==> src/rtl/cos_job_scheduler.sv <==
// cos_job_scheduler
//   Shares one cosine core (8.8 angle in, 8.8 cos out) between NREQ
//   requesters. Jobs are accepted with per-requester valid/ready handshakes,
//   arbitrated round-robin, issued to the core with a single-cycle start
//   pulse, and completed on core_done or on timeout. The result is returned
//   to the granted requester as a one-cycle rsp_valid pulse.
//
// Ports
//   clk, rst          rising-edge clock; synchronous active-high reset
//   req_valid[N]      requester i has a job pending
//   req_ready[N]      one-hot grant, asserted in IDLE only
//   req_x[16N]        8.8 angle per requester (bits 16i+15:16i)
//   req_y[8N]         core configuration byte per requester (bits 8i+7:8i)
//   rsp_valid[N]      one-hot, one-cycle result pulse
//   rsp_data[16]      cos result (0 on timeout), held until the next response
//   rsp_err           1 when the job timed out
//   core_start        one-cycle start pulse to the core
//   core_x, core_y    latched job operands, stable from ISSUE through WAIT
//   core_done         core result valid; only observed in WAIT
//   core_cosx         core result
//   busy              1 in every state except IDLE
module cos_job_scheduler #(
  parameter int unsigned NREQ    = 2,
  parameter int unsigned TIMEOUT = 64
) (
  input  logic                clk,
  input  logic                rst,
  input  logic [NREQ-1:0]     req_valid,
  output logic [NREQ-1:0]     req_ready,
  input  logic [16*NREQ-1:0]  req_x,
  input  logic [8*NREQ-1:0]   req_y,
  output logic [NREQ-1:0]     rsp_valid,
  output logic [15:0]         rsp_data,
  output logic                rsp_err,
  output logic                core_start,
  output logic [15:0]         core_x,
  output logic [7:0]          core_y,
  input  logic                core_done,
  input  logic [15:0]         core_cosx,
  output logic                busy
);

  localparam int unsigned IW = (NREQ > 1) ? $clog2(NREQ) : 1;

  typedef enum logic [1:0] {
    S_IDLE  = 2'd0,
    S_ISSUE = 2'd1,
    S_WAIT  = 2'd2,
    S_RESP  = 2'd3
  } state_t;

  state_t          state_q, state_d;
  logic [7:0]      timer_q, timer_d;
  logic [IW-1:0]   last_q, last_d;
  logic [IW-1:0]   grant_q, grant_d;
  logic [15:0]     x_q, x_d;
  logic [7:0]      y_q, y_d;
  logic [15:0]     data_q, data_d;
  logic            err_q, err_d;

  // Round-robin search
  logic            gnt_found;
  logic [IW-1:0]   gnt_idx;
  logic [NREQ-1:0] shifted;
  int unsigned     cand;

  logic [7:0]      timer_inc;
  logic            timeout_hit;

  // Search starts one past the last served requester and wraps around.
  always_comb begin
    gnt_found = 1'b0;
    gnt_idx   = '0;
    shifted   = '0;
    cand      = 0;
    for (int unsigned k = 1; k <= NREQ; k++) begin
      cand    = (32'(last_q) + k) % NREQ;
      shifted = req_valid >> cand;
      if (!gnt_found && shifted[0]) begin
        gnt_found = 1'b1;
        gnt_idx   = IW'(cand);
      end
    end
  end

  // timer_q counts WAIT cycles already completed; the compare uses the count
  // including the current cycle so a job is aborted after TIMEOUT-1 WAIT
  // cycles, i.e. the response lands TIMEOUT cycles after core_start.
  assign timer_inc   = timer_q + 8'd1;
  assign timeout_hit = (timer_inc == 8'(TIMEOUT - 1));

  // State register
  always_ff @(posedge clk) begin
    if (rst) begin
      state_q <= S_IDLE;
    end else begin
      state_q <= state_d;
    end
  end

  // Next-state logic
  always_comb begin
    state_d = state_q;
    unique case (state_q)
      S_IDLE:  if (gnt_found) state_d = S_ISSUE;
      S_ISSUE: state_d = S_WAIT;
      S_WAIT:  if (core_done || timeout_hit) state_d = S_RESP;
      S_RESP:  state_d = S_IDLE;
      default: state_d = S_IDLE;
    endcase
  end

  // Output logic; strobes are masked during reset so an aborted job never
  // produces a start or response pulse in the reset cycle.
  always_comb begin
    req_ready  = '0;
    rsp_valid  = '0;
    core_start = 1'b0;
    if (!rst) begin
      if (state_q == S_IDLE && gnt_found) req_ready = NREQ'(1) << gnt_idx;
      if (state_q == S_RESP)              rsp_valid = NREQ'(1) << grant_q;
      core_start = (state_q == S_ISSUE);
    end
  end

  assign busy     = (state_q != S_IDLE);
  assign core_x   = x_q;
  assign core_y   = y_q;
  assign rsp_data = data_q;
  assign rsp_err  = err_q;

  // Datapath next-state
  always_comb begin
    timer_d = timer_q;
    last_d  = last_q;
    grant_d = grant_q;
    x_d     = x_q;
    y_d     = y_q;
    data_d  = data_q;
    err_d   = err_q;
    unique case (state_q)
      S_IDLE: begin
        if (gnt_found) begin
          grant_d = gnt_idx;
          x_d     = req_x[32'(gnt_idx) * 16 +: 16];
          y_d     = req_y[32'(gnt_idx) * 8 +: 8];
        end
      end
      S_ISSUE: timer_d = '0;
      S_WAIT: begin
        timer_d = timer_inc;
        // done takes priority over a simultaneous timeout
        if (core_done) begin
          data_d = core_cosx;
          err_d  = 1'b0;
        end else if (timeout_hit) begin
          data_d = '0;
          err_d  = 1'b1;
        end
      end
      S_RESP:  last_d = grant_q;
      default: ;
    endcase
  end

  // Datapath registers
  always_ff @(posedge clk) begin
    if (rst) begin
      timer_q <= '0;
      last_q  <= IW'(NREQ - 1);
      grant_q <= '0;
      x_q     <= '0;
      y_q     <= '0;
      data_q  <= '0;
      err_q   <= 1'b0;
    end else begin
      timer_q <= timer_d;
      last_q  <= last_d;
      grant_q <= grant_d;
      x_q     <= x_d;
      y_q     <= y_d;
      data_q  <= data_d;
      err_q   <= err_d;
    end
  end

endmodule
==> config.mk <==
export PLATFORM = asap7
export DESIGN_NAME = cos_job_scheduler
export DESIGN_NICKNAME = d
export VERILOG_FILES = /design/src/rtl/cos_job_scheduler.sv
export SDC_FILE = /design/constraint.sdc
export NUM_CORES = 1
export LEC_CHECK = 0
export BUFFER_PORTS_ARGS = -buffer_cell BUFx2_ASAP7_75t_R
export CORE_ASPECT_RATIO = 0.7
export CORE_UTILIZATION = 42
export CORNER = BC
export CTS_CLUSTER_DIAMETER = 40
export DETAILED_ROUTE_END_ITERATION = 16
export PLACE_DENSITY = 0.73
export SKIP_CTS_REPAIR_TIMING = 1
export SLEW_MARGIN = 5
export SYNTH_ARGS = -nofsm -noshare
export SYNTH_HDL_FRONTEND = slang
export SYNTH_SLANG_ARGS = --single-unit
==> constraint.sdc <==
# times in ps, capacitances in fF
create_clock -name clk -period 340 [get_ports clk]
set_clock_uncertainty 20 [all_clocks]
set_input_delay 68 -clock clk [delete_from_list [all_inputs] [get_ports clk]]
set_output_delay 68 -clock clk [all_outputs]
set_load 1 [all_outputs]
==> results of run 1 <==
-- routing by layer --
metal,global-route usage,wire length [um],up-vias,part of all wire
M5,0.0511,82,0,0.099
M6,0,0,0,0
M2,0.182,315,1490,0.38
M3,0.136,348,236,0.42
M7,0,0,-,0
M4,0.0298,86,98,0.10
M1,-,-,1162,-
-- worst reg2reg max path, stage delays in order (launching register included) --
cell	delay [ps]
DFFHQNx1	70
AND2x2	33
AO21x1	17
INVx1	57
AO222x2	41
-- placed cells by master (no fill, tap or decap), drive strengths merged --
cell type,Yosys,layout
DFFHQN,53,53
AOI211,2,2
AND4,1,1
OR3,3,3
AO22,17,17
AO222,24,24
AOI21,2,2
OA211,4,4
BUF,19,125
OA21,26,26
INV,57,57
OR5,4,4
NAND2,4,4
OAI21,1,1
AND5,1,1
AO32,1,1
AND2,3,3
NOR2,7,7
OR2,3,3
AO21,4,4
AND3,28,28
OR4,2,2
-- worst max path at each step --
stage / from / to / slack, ps
3_3_place_gp: rst / req_ready[0] / 78
2_1_floorplan: rst / req_ready[0] / 90
3_5_place_dp: rst / req_ready[0] / 78
6_report: state_q[1]$_SDFFE_PP0P_ / req_ready[0] / 64
5_1_grt: state_q[1]$_SDFFE_PP0P_ / req_ready[0] / 58
4_1_cts: state_q[1]$_SDFFE_PP0P_ / req_ready[0] / 64
-- stage by stage --
| stage | worst slack (ps) | power [mW] | std cells | utilization | area (um2) |
|---|---|---|---|---|---|
| finish | 64.2 | 0.542 | 428 | 0.546 | 45.3 |
| global route | 58.3 | 0.555 | 428 | 0.546 | 45.3 |
| CTS | 64.0 | 0.544 | 428 | 0.546 | 45.3 |
| detailed placement | 78.1 | 0.394 | 421 | 0.533 | 44.2 |
| global placement | 78.3 | 0.393 | 421 | 0.533 | 44.2 |
| floorplan | 90.1 | 0.352 | 266 | - | 35.6 |
-- registers in the layout, indices dropped and copies added, names as in the netlist --
| register | cells |
|---|---|
| state_q | 2 |
| last_q | 1 |
| rsp_data | 16 |
| core_y | 8 |
| core_x | 16 |
| rsp_err | 1 |
| timer_q | 8 |
| grant_q | 1 |
-- cell type report --
cell class / instances / area, um2 / share of cell area
multi-input cells: 137 / 15.8 / 0.350
flip-flops and latches: 53 / 15.5 / 0.341
repair buffers: 118 / 8.65 / 0.191
inverters: 57 / 2.64 / 0.0583
well taps: 56 / 1.63 / 0.0361
clock buffers: 7 / 1.06 / 0.0235
-- report_power, final --
part / total [mW] / internal, mW / switching, mW / leakage (nW)
registers: 0.272 / 0.262 / 0.00972 / 8.61
logic: 0.112 / 0.0604 / 0.0518 / 18.1
clock network: 0.158 / 0.0817 / 0.0763 / 0.924
total: 0.542 / 0.404 / 0.138 / 27.6
-- cells by family after synthesis --
family / Yosys count / share of synthesized area
and+or+nand+nor: 56 / 0.143
buffers and inverters: 76 / 0.121
DFF: 53 / 0.434
AOI/OAI and AO/OA: 81 / 0.301
==> impl_metrics.toml, run 1 <==
[job]
maxCapViolations = 0

[clock_tree]
insertion_delay_ps = 45
clockBufferDepth = 2
h-tree-depth = 2
path_clk_slew_ps = 21
cts_root_buf = "BUFx4"
numCtsBuffers = 5
cts_tree = "built"
cts_num_sinks = 53

[sta]
slew_headroom = 0.577
finalSetupViolations = 0
rsz0062_at_grt = "false"
setup_tns_ps = 0
final-hold-violation-count = 0
fin_crit_sh = 0.811
tightestPinTransition_ps = 135
fin_crit_ps = 276
final_max_slew_viol_count = 0
timing.fmax_mhz = 3630
whs_ps = 15.7

[routing]
drtIter0Drc = 102
drtAntennaViolNets = 0
drtPass1Iterations = 3
vias_per_cell = 6.98
wl_per_cell_um = 1.94
finalWirelength_um = 832
dr_total_vias = 2986
drc_errors = 0

[global_route]
grt_remaining_overflow = 0
track_usage = 0.0803
grt_pass1_vias = 2741
grt_pass1_wl_um = 1310
grt_max_degree = 29

[critical_path]
crit_type = "register to output pin"
reg2reg_from = "state_q[1]$_SDFFE_PP0P_"
crit_cells = 3
crit_fanout = 14
critPathTopFamily = "flip-flops"
crit_chain = "AND2x2, AND4x1, BUFx2"
cp-end-kind = "output pin"
worstPathRequired_ps = 252
critical_path_arrival_ps = 188
cp_slowest_stage_delay_ps = 72
start_kind = "register"
cp_slowest_cell = "DFFHQNx1"
r2r_slack_ps = 95
reg2reg_to = "core_y[4]$_SDFFE_PP0P_"
path_buf_inv = 1
rr_worst_depth = 4

[synth]
synth_top_area_frac = 0.434
syn-num-nets = 335
netlist_instances = 266
synth_top_area_cell = "DFFHQNx1"
synthFlopType = "DFFHQNx1"
ys_ff_latch = 53
syn_area_um2 = 35.6
yosysMostFrequentCell = "DFFHQNx1"
syn_area_per_cell_um2 = 0.134
synthArstFlopShare = 0
synthTopCellsByArea = "DFFHQNx1 43%, AO222x2 12%, OA21x2 7.5%, AND3x1 6.9%, AO22x1 6.3%"
synth_warnings = 1
ys_seq_area_frac = 0.434
synth_common_cells = "53 x DFFHQNx1, 47 x INVx1, 28 x AND3x1"
synth_cell_types = 27

[worst_hold_path]
hold_start = "rst"
hp-class = "input pin to register"
whs_path_depth = 2
min_to = "state_q[1]$_SDFFE_PP0P_"

[layout]
nets = 441
antenna_cells = 0
syn_to_final_growth_pct = 27.2
drive_above_1_share = 0.527
n_fill_cell = 440

[status]
status = "finished, final reports clean"

[floorplan]
die_y_um = 9.70
initial_core_util = 0.429
dieArea_um2 = 126
die_w_um = 13.0
core-area_um2 = 82.9
rows = 28
num_io_pins = 116

[pwr]
power_density_nw_per_um2 = 12000
peakVddDrop_v = 0.00423
power_leakage_nw = 27.6

[placed_design]
io_buffer_count = 115
gp_congestion = 0.554
dp_hpwl_um = 613
Power figures use the tool's default switching activity.
==> run 2: changes to the inputs <==
ABC_AREA = 1   (was not set)
clock period = 280 ps   (was 340 ps; I/O delays follow)
==> impl_metrics.toml, run 2 <==
[synth]
synthTopCellsByArea = "DFFHQNx1 43%, AO221x1 9.6%, INVx1 7.5%, AND2x2 7.2%, AOI21x1 6.1%"
syn_area_per_cell_um2 = 0.127
synthFlopType = "DFFHQNx1"
yosysMostFrequentCell = "INVx1"
netlist_instances = 286
ys_seq_area_frac = 0.426
synthArstFlopShare = 0
syn_area_um2 = 36.3
syn-num-nets = 355
synth_cell_types = 23
synth_top_area_frac = 0.426
synth_top_area_cell = "DFFHQNx1"
synth_warnings = 1
synth_common_cells = "62 x INVx1, 53 x DFFHQNx1, 30 x AND2x2"
ys_ff_latch = 53

[clock_tree]
numCtsBuffers = 5
path_clk_slew_ps = 24
insertion_delay_ps = 43
cts_root_buf = "BUFx4"
h-tree-depth = 2
cts_tree = "built"
cts_num_sinks = 53
clockBufferDepth = 2

[sta]
final_max_slew_viol_count = 0
fin_crit_sh = 0.920
fin_crit_ps = 258
final-hold-violation-count = 0
timing.fmax_mhz = 3880
tightestPinTransition_ps = 67.5
rsz0062_at_grt = "false"
finalSetupViolations = 0
setup_tns_ps = 0
slew_headroom = 0.789

[critical_path]
crit_fanout = 6
reg2reg_to = "state_q[0]$_SDFFE_PP0P_"
crit_type = "register to output pin"
cp_slowest_cell = "DFFHQNx1"
worstPathRequired_ps = 204
r2r_slack_ps = 47
crit_chain = "INVx1, AND3x1, AND2x2, BUFx2"
start_kind = "register"
cp_slowest_stage_delay_ps = 52
rr_worst_depth = 9
reg2reg_from = "timer_q[0]$_SDFFE_PP0P_"
path_buf_inv = 2
critical_path_arrival_ps = 182
cp-end-kind = "output pin"
critPathTopFamily = "flip-flops"

[routing]
finalWirelength_um = 780
drtIter0Drc = 85
drtPass1Iterations = 4
drc_errors = 0
drtAntennaViolNets = 0
wl_per_cell_um = 1.70
dr_total_vias = 2862
vias_per_cell = 6.24

[layout]
nets = 471
final_common_cell = "BUFx2"
fin_area_um2 = 46.9
syn_to_final_growth_pct = 29.2
mostFrequentLayoutCells = "115 x BUFx2, 62 x INVx1, 53 x DFFHQNx1, 30 x AND2x2, 24 x AO221x1"
drive_above_1_share = 0.434
antenna_cells = 0

[worst_hold_path]
min_to = "core_x[0]$_SDFFE_PP0P_"
whs_path_depth = 2
hp-class = "input pin to register"
hold_start = "req_x[0]"

[floorplan]
die_w_um = 13.1
initial_core_util = 0.434
dieArea_um2 = 128
rows = 28
core-area_um2 = 83.7
die_y_um = 9.78
num_io_pins = 116

[pwr]
power_density_nw_per_um2 = 13400
power.internal_mw = 0.458
power.share.sequential = 0.516
power_leakage_nw = 28.2
clock_power_share = 0.276
peakVddDrop_v = 0.00494
p_sw_mw = 0.170
switching_share = 0.271
power_frac_comb = 0.207

[global_route]
grt_max_degree = 26
grt_pass1_vias = 2725
grt_pass1_wl_um = 1240
grt_remaining_overflow = 0
track_usage = 0.0733

[job]
maxCapViolations = 0

[placed_design]
dp_hpwl_um = 613
io_buffer_count = 115
place_area_um2 = 45.9
gp_congestion = 0.549

[status]
status = "finished, final reports clean"
## run 2: cell types whose count changed in the layout (fill, tap and decap cells not counted), moves of 17 or more
cell,before,now
OA21x2,26,3
AOI21x1,2,19
AND2x2,3,30
AND3x1,28,11
AO222x2,24,0
AO221x1,0,24
NAND2x1,4,22
## run 2: cell families (layout without fill, tap and decap cells)
group / count (synthesis) / count (layout) / synth area share
compound gates: 76 / 76 / 0.259
xor+xnor: 1 / 1 / 0.00482
buf+inv: 77 / 194 / 0.106
flops: 53 / 53 / 0.426
simple gates: 79 / 79 / 0.204
## run 2: power by group through the flow
stage | Sequential [mW] | Clock (mW) | Combinational, mW
floorplan | 0.334 | 0 | 0.0814
global placement | 0.336 | 0 | 0.130
detailed placement | 0.336 | 0 | 0.131
CTS | 0.325 | 0.176 | 0.131
global route | 0.326 | 0.183 | 0.137
finish | 0.324 | 0.174 | 0.130
## run 2: layer usage
layer | vias up | part of all wire | GRT usage | wire, um
M7 | - | 0 | 0 | 0
M1 | 1162 | - | - | -
M5 | 0 | 0.11 | 0.0436 | 82
M6 | 0 | 0 | 0 | 0
M4 | 95 | 0.11 | 0.0343 | 85
M3 | 206 | 0.42 | 0.128 | 328
M2 | 1399 | 0.36 | 0.158 | 283
## run 2: worst register-to-register path: stages, from the launching register on
cell	delay (ps)
DFFHQNx1	55
NOR2x2	22
AND2x2	23
AOI21x1	10
NOR2x1	12
NOR2x1	10
AOI21x1	7
BUFx3	28
INVx1	20
OA21x2	20
## run 2: final cells by class
| class | instances | area (um2) |
|---|---|---|
| fillers | 477 | 36.8 |
| multi-input cells | 156 | 17.0 |
| flip-flops and latches | 53 | 15.5 |
| repair buffers | 123 | 9.08 |
| inverters | 63 | 2.77 |
| well taps | 56 | 1.63 |
| clock buffers | 7 | 0.860 |
| clock inverters | 1 | 0.102 |
## run 2: how the worst max path moves through the flow
| stage | cells past startpoint | end | from |
|---|---|---|---|
| after floorplan | 5 | req_ready[1] | req_valid[0] |
| after global placement | 9 | state_q[0]$_SDFFE_PP0P_ | timer_q[0]$_SDFFE_PP0P_ |
| after detailed placement | 8 | core_x[7]$_SDFFE_PP0P_ | req_valid[0] |
| after CTS | 4 | rsp_valid[0] | state_q[1]$_SDFFE_PP0P_ |
| after global routing | 4 | rsp_valid[0] | state_q[1]$_SDFFE_PP0P_ |
| final | 4 | rsp_valid[0] | state_q[1]$_SDFFE_PP0P_ |
## run 2: per-stage QoR
step	instances	setup WS, ps	hold slack (ps)	total power [mW]	util
6_report	459	22.4	3.44	0.629	0.560
5_1_grt	459	15.2	2.24	0.646	0.560
4_1_cts	459	22.3	3.46	0.632	0.560
3_5_place_dp	451	43.8	16.9	0.467	0.549
3_3_place_gp	451	46.1	16.3	0.466	0.549
2_1_floorplan	286	51.2	15.1	0.415	-
==> run 3: changes to the inputs <==
CELL_PAD_IN_SITES_DETAIL_PLACEMENT = 0   (was not set)
CELL_PAD_IN_SITES_GLOBAL_PLACEMENT = 1   (was not set)
CORE_UTILIZATION = 37   (was 42)
PLACE_DENSITY = 0.83   (was 0.73)
==> impl_metrics.toml, run 3 (synthesis gave the netlist of run 2 again) <==
[status]
status = "finished, final reports clean"

[worst_hold_path]
hold_start = "req_y[2]"
hp-class = "input pin to register"

[sta]
setup_tns_ps = 0
rsz0062_at_grt = "false"
slew_headroom = 0.775
fin_crit_sh = 0.917
fin_crit_ps = 257
final_max_slew_viol_count = 0
final-hold-violation-count = 0
whs_ps = 2.70
tightestPinTransition_ps = 72.1
timing.fmax_mhz = 3900
finalSetupViolations = 0

[critical_path]
r2r_slack_ps = 50
crit_fanout = 6
reg2reg_to = "rsp_data[13]$_SDFFE_PP0P_"
crit_type = "register to output pin"
cp_slowest_stage_delay_ps = 52
start_kind = "register"
critical_path_arrival_ps = 181
cp_slowest_cell = "DFFHQNx1"
critPathLaunch = "state_q[1]$_SDFFE_PP0P_"
worstPathRequired_ps = 204
cp-end-kind = "output pin"
reg2reg_from = "timer_q[0]$_SDFFE_PP0P_"
crit_path_end = "rsp_valid[0]"
rr_worst_depth = 8
crit_chain = "INVx1, AND3x1, AND2x2, BUFx2"

[global_route]
grt_pass1_wl_um = 1290
grt_max_degree = 26
grt_pass1_vias = 2786
grt_remaining_overflow = 0
track_usage = 0.0705

[floorplan]
core-area_um2 = 95.4
num_io_pins = 116
dieArea_um2 = 142
die_w_um = 13.8
die_y_um = 10.3
rows = 30
initial_core_util = 0.381

[clock_tree]
path_clk_slew_ps = 23
cts_num_sinks = 53
cts_root_buf = "BUFx4"
clockBufferDepth = 2
cts_tree = "built"
insertion_delay_ps = 45
numCtsBuffers = 5
h-tree-depth = 2

[layout]
fin_area_um2 = 46.8
nets = 471
stdcell_count = 463
drive_above_1_share = 0.434
final_common_cell = "BUFx2"
mostFrequentLayoutCells = "116 x BUFx2, 62 x INVx1, 53 x DFFHQNx1, 30 x AND2x2, 24 x AO221x1"
antenna_cells = 0
syn_to_final_growth_pct = 28.9

[routing]
wl_m3_um = 346
drc_errors = 0
drtAntennaViolNets = 0
dr_total_vias = 2846
drtIter0Drc = 84
wl_m2_um = 302
drtPass1Iterations = 4
finalWirelength_um = 802
wl_per_cell_um = 1.73
vias_per_cell = 6.15
dr_wl_m4_um = 79

[pwr]
peakVddDrop_v = 0.00294
power_leakage_nw = 28.0
power_density_nw_per_um2 = 12900
p_total_mw = 0.605

[placed_design]
dp_hpwl_um = 623
io_buffer_count = 115
dp_cells = 455
place_area_um2 = 46.0
gp_congestion = 0.526

[job]
maxCapViolations = 0
-- run 3: how the worst min path moves through the flow --
stage,end,cells past startpoint
2_1_floorplan,rsp_err$_SDFFE_PP0P_,1
4_1_cts,core_y[2]$_SDFFE_PP0P_,2
3_5_place_dp,rsp_err$_SDFFE_PP0P_,1
5_1_grt,core_y[5]$_SDFFE_PP0P_,2
3_3_place_gp,rsp_err$_SDFFE_PP0P_,1
6_report,core_y[2]$_SDFFE_PP0P_,2
-- run 3: where the power goes --
| part | internal (mW) | switching, mW | total [mW] |
|---|---|---|---|
| clock | 0.0529 | 0.0967 | 0.150 |
| combinational | 0.0642 | 0.0665 | 0.131 |
| sequential | 0.315 | 0.00934 | 0.324 |
| total | 0.432 | 0.172 | 0.605 |
-- run 3: through the flow --
step,utilization,setup slack (ps)
2_1_floorplan,-,51.2
3_3_place_gp,0.483,51.9
3_5_place_dp,0.483,51.3
4_1_cts,0.491,22.0
5_1_grt,0.491,16.1
6_report,0.491,23.3
-- run 3: cell type report --
cell class                 instances  area (um2)
fill                             503        48.6
multi-input combinational        156        17.0
sequential                        53        15.5
timing repair buffer             123        9.08
inverter                          63        2.77
tap                               60        1.75
clock buffer                       6       0.583
clock inverter                     2       0.175
-- run 3: metal layers --
layer / vias up / share of wire / GRT usage
M3: 188 / 0.43 / 0.125
M4: 95 / 0.099 / 0.0346
M1: 1162 / - / -
M7: - / 0 / 0
M6: 0 / 0 / 0
M5: 0 / 0.092 / 0.0410
M2: 1401 / 0.38 / 0.148
-- run 3: critical path: cells and delay by family, from the launching register on --
family                 cells  cell delay, ps
DFF                        1              52
and+or+nand+nor            2              41
buffers and inverters      2              42
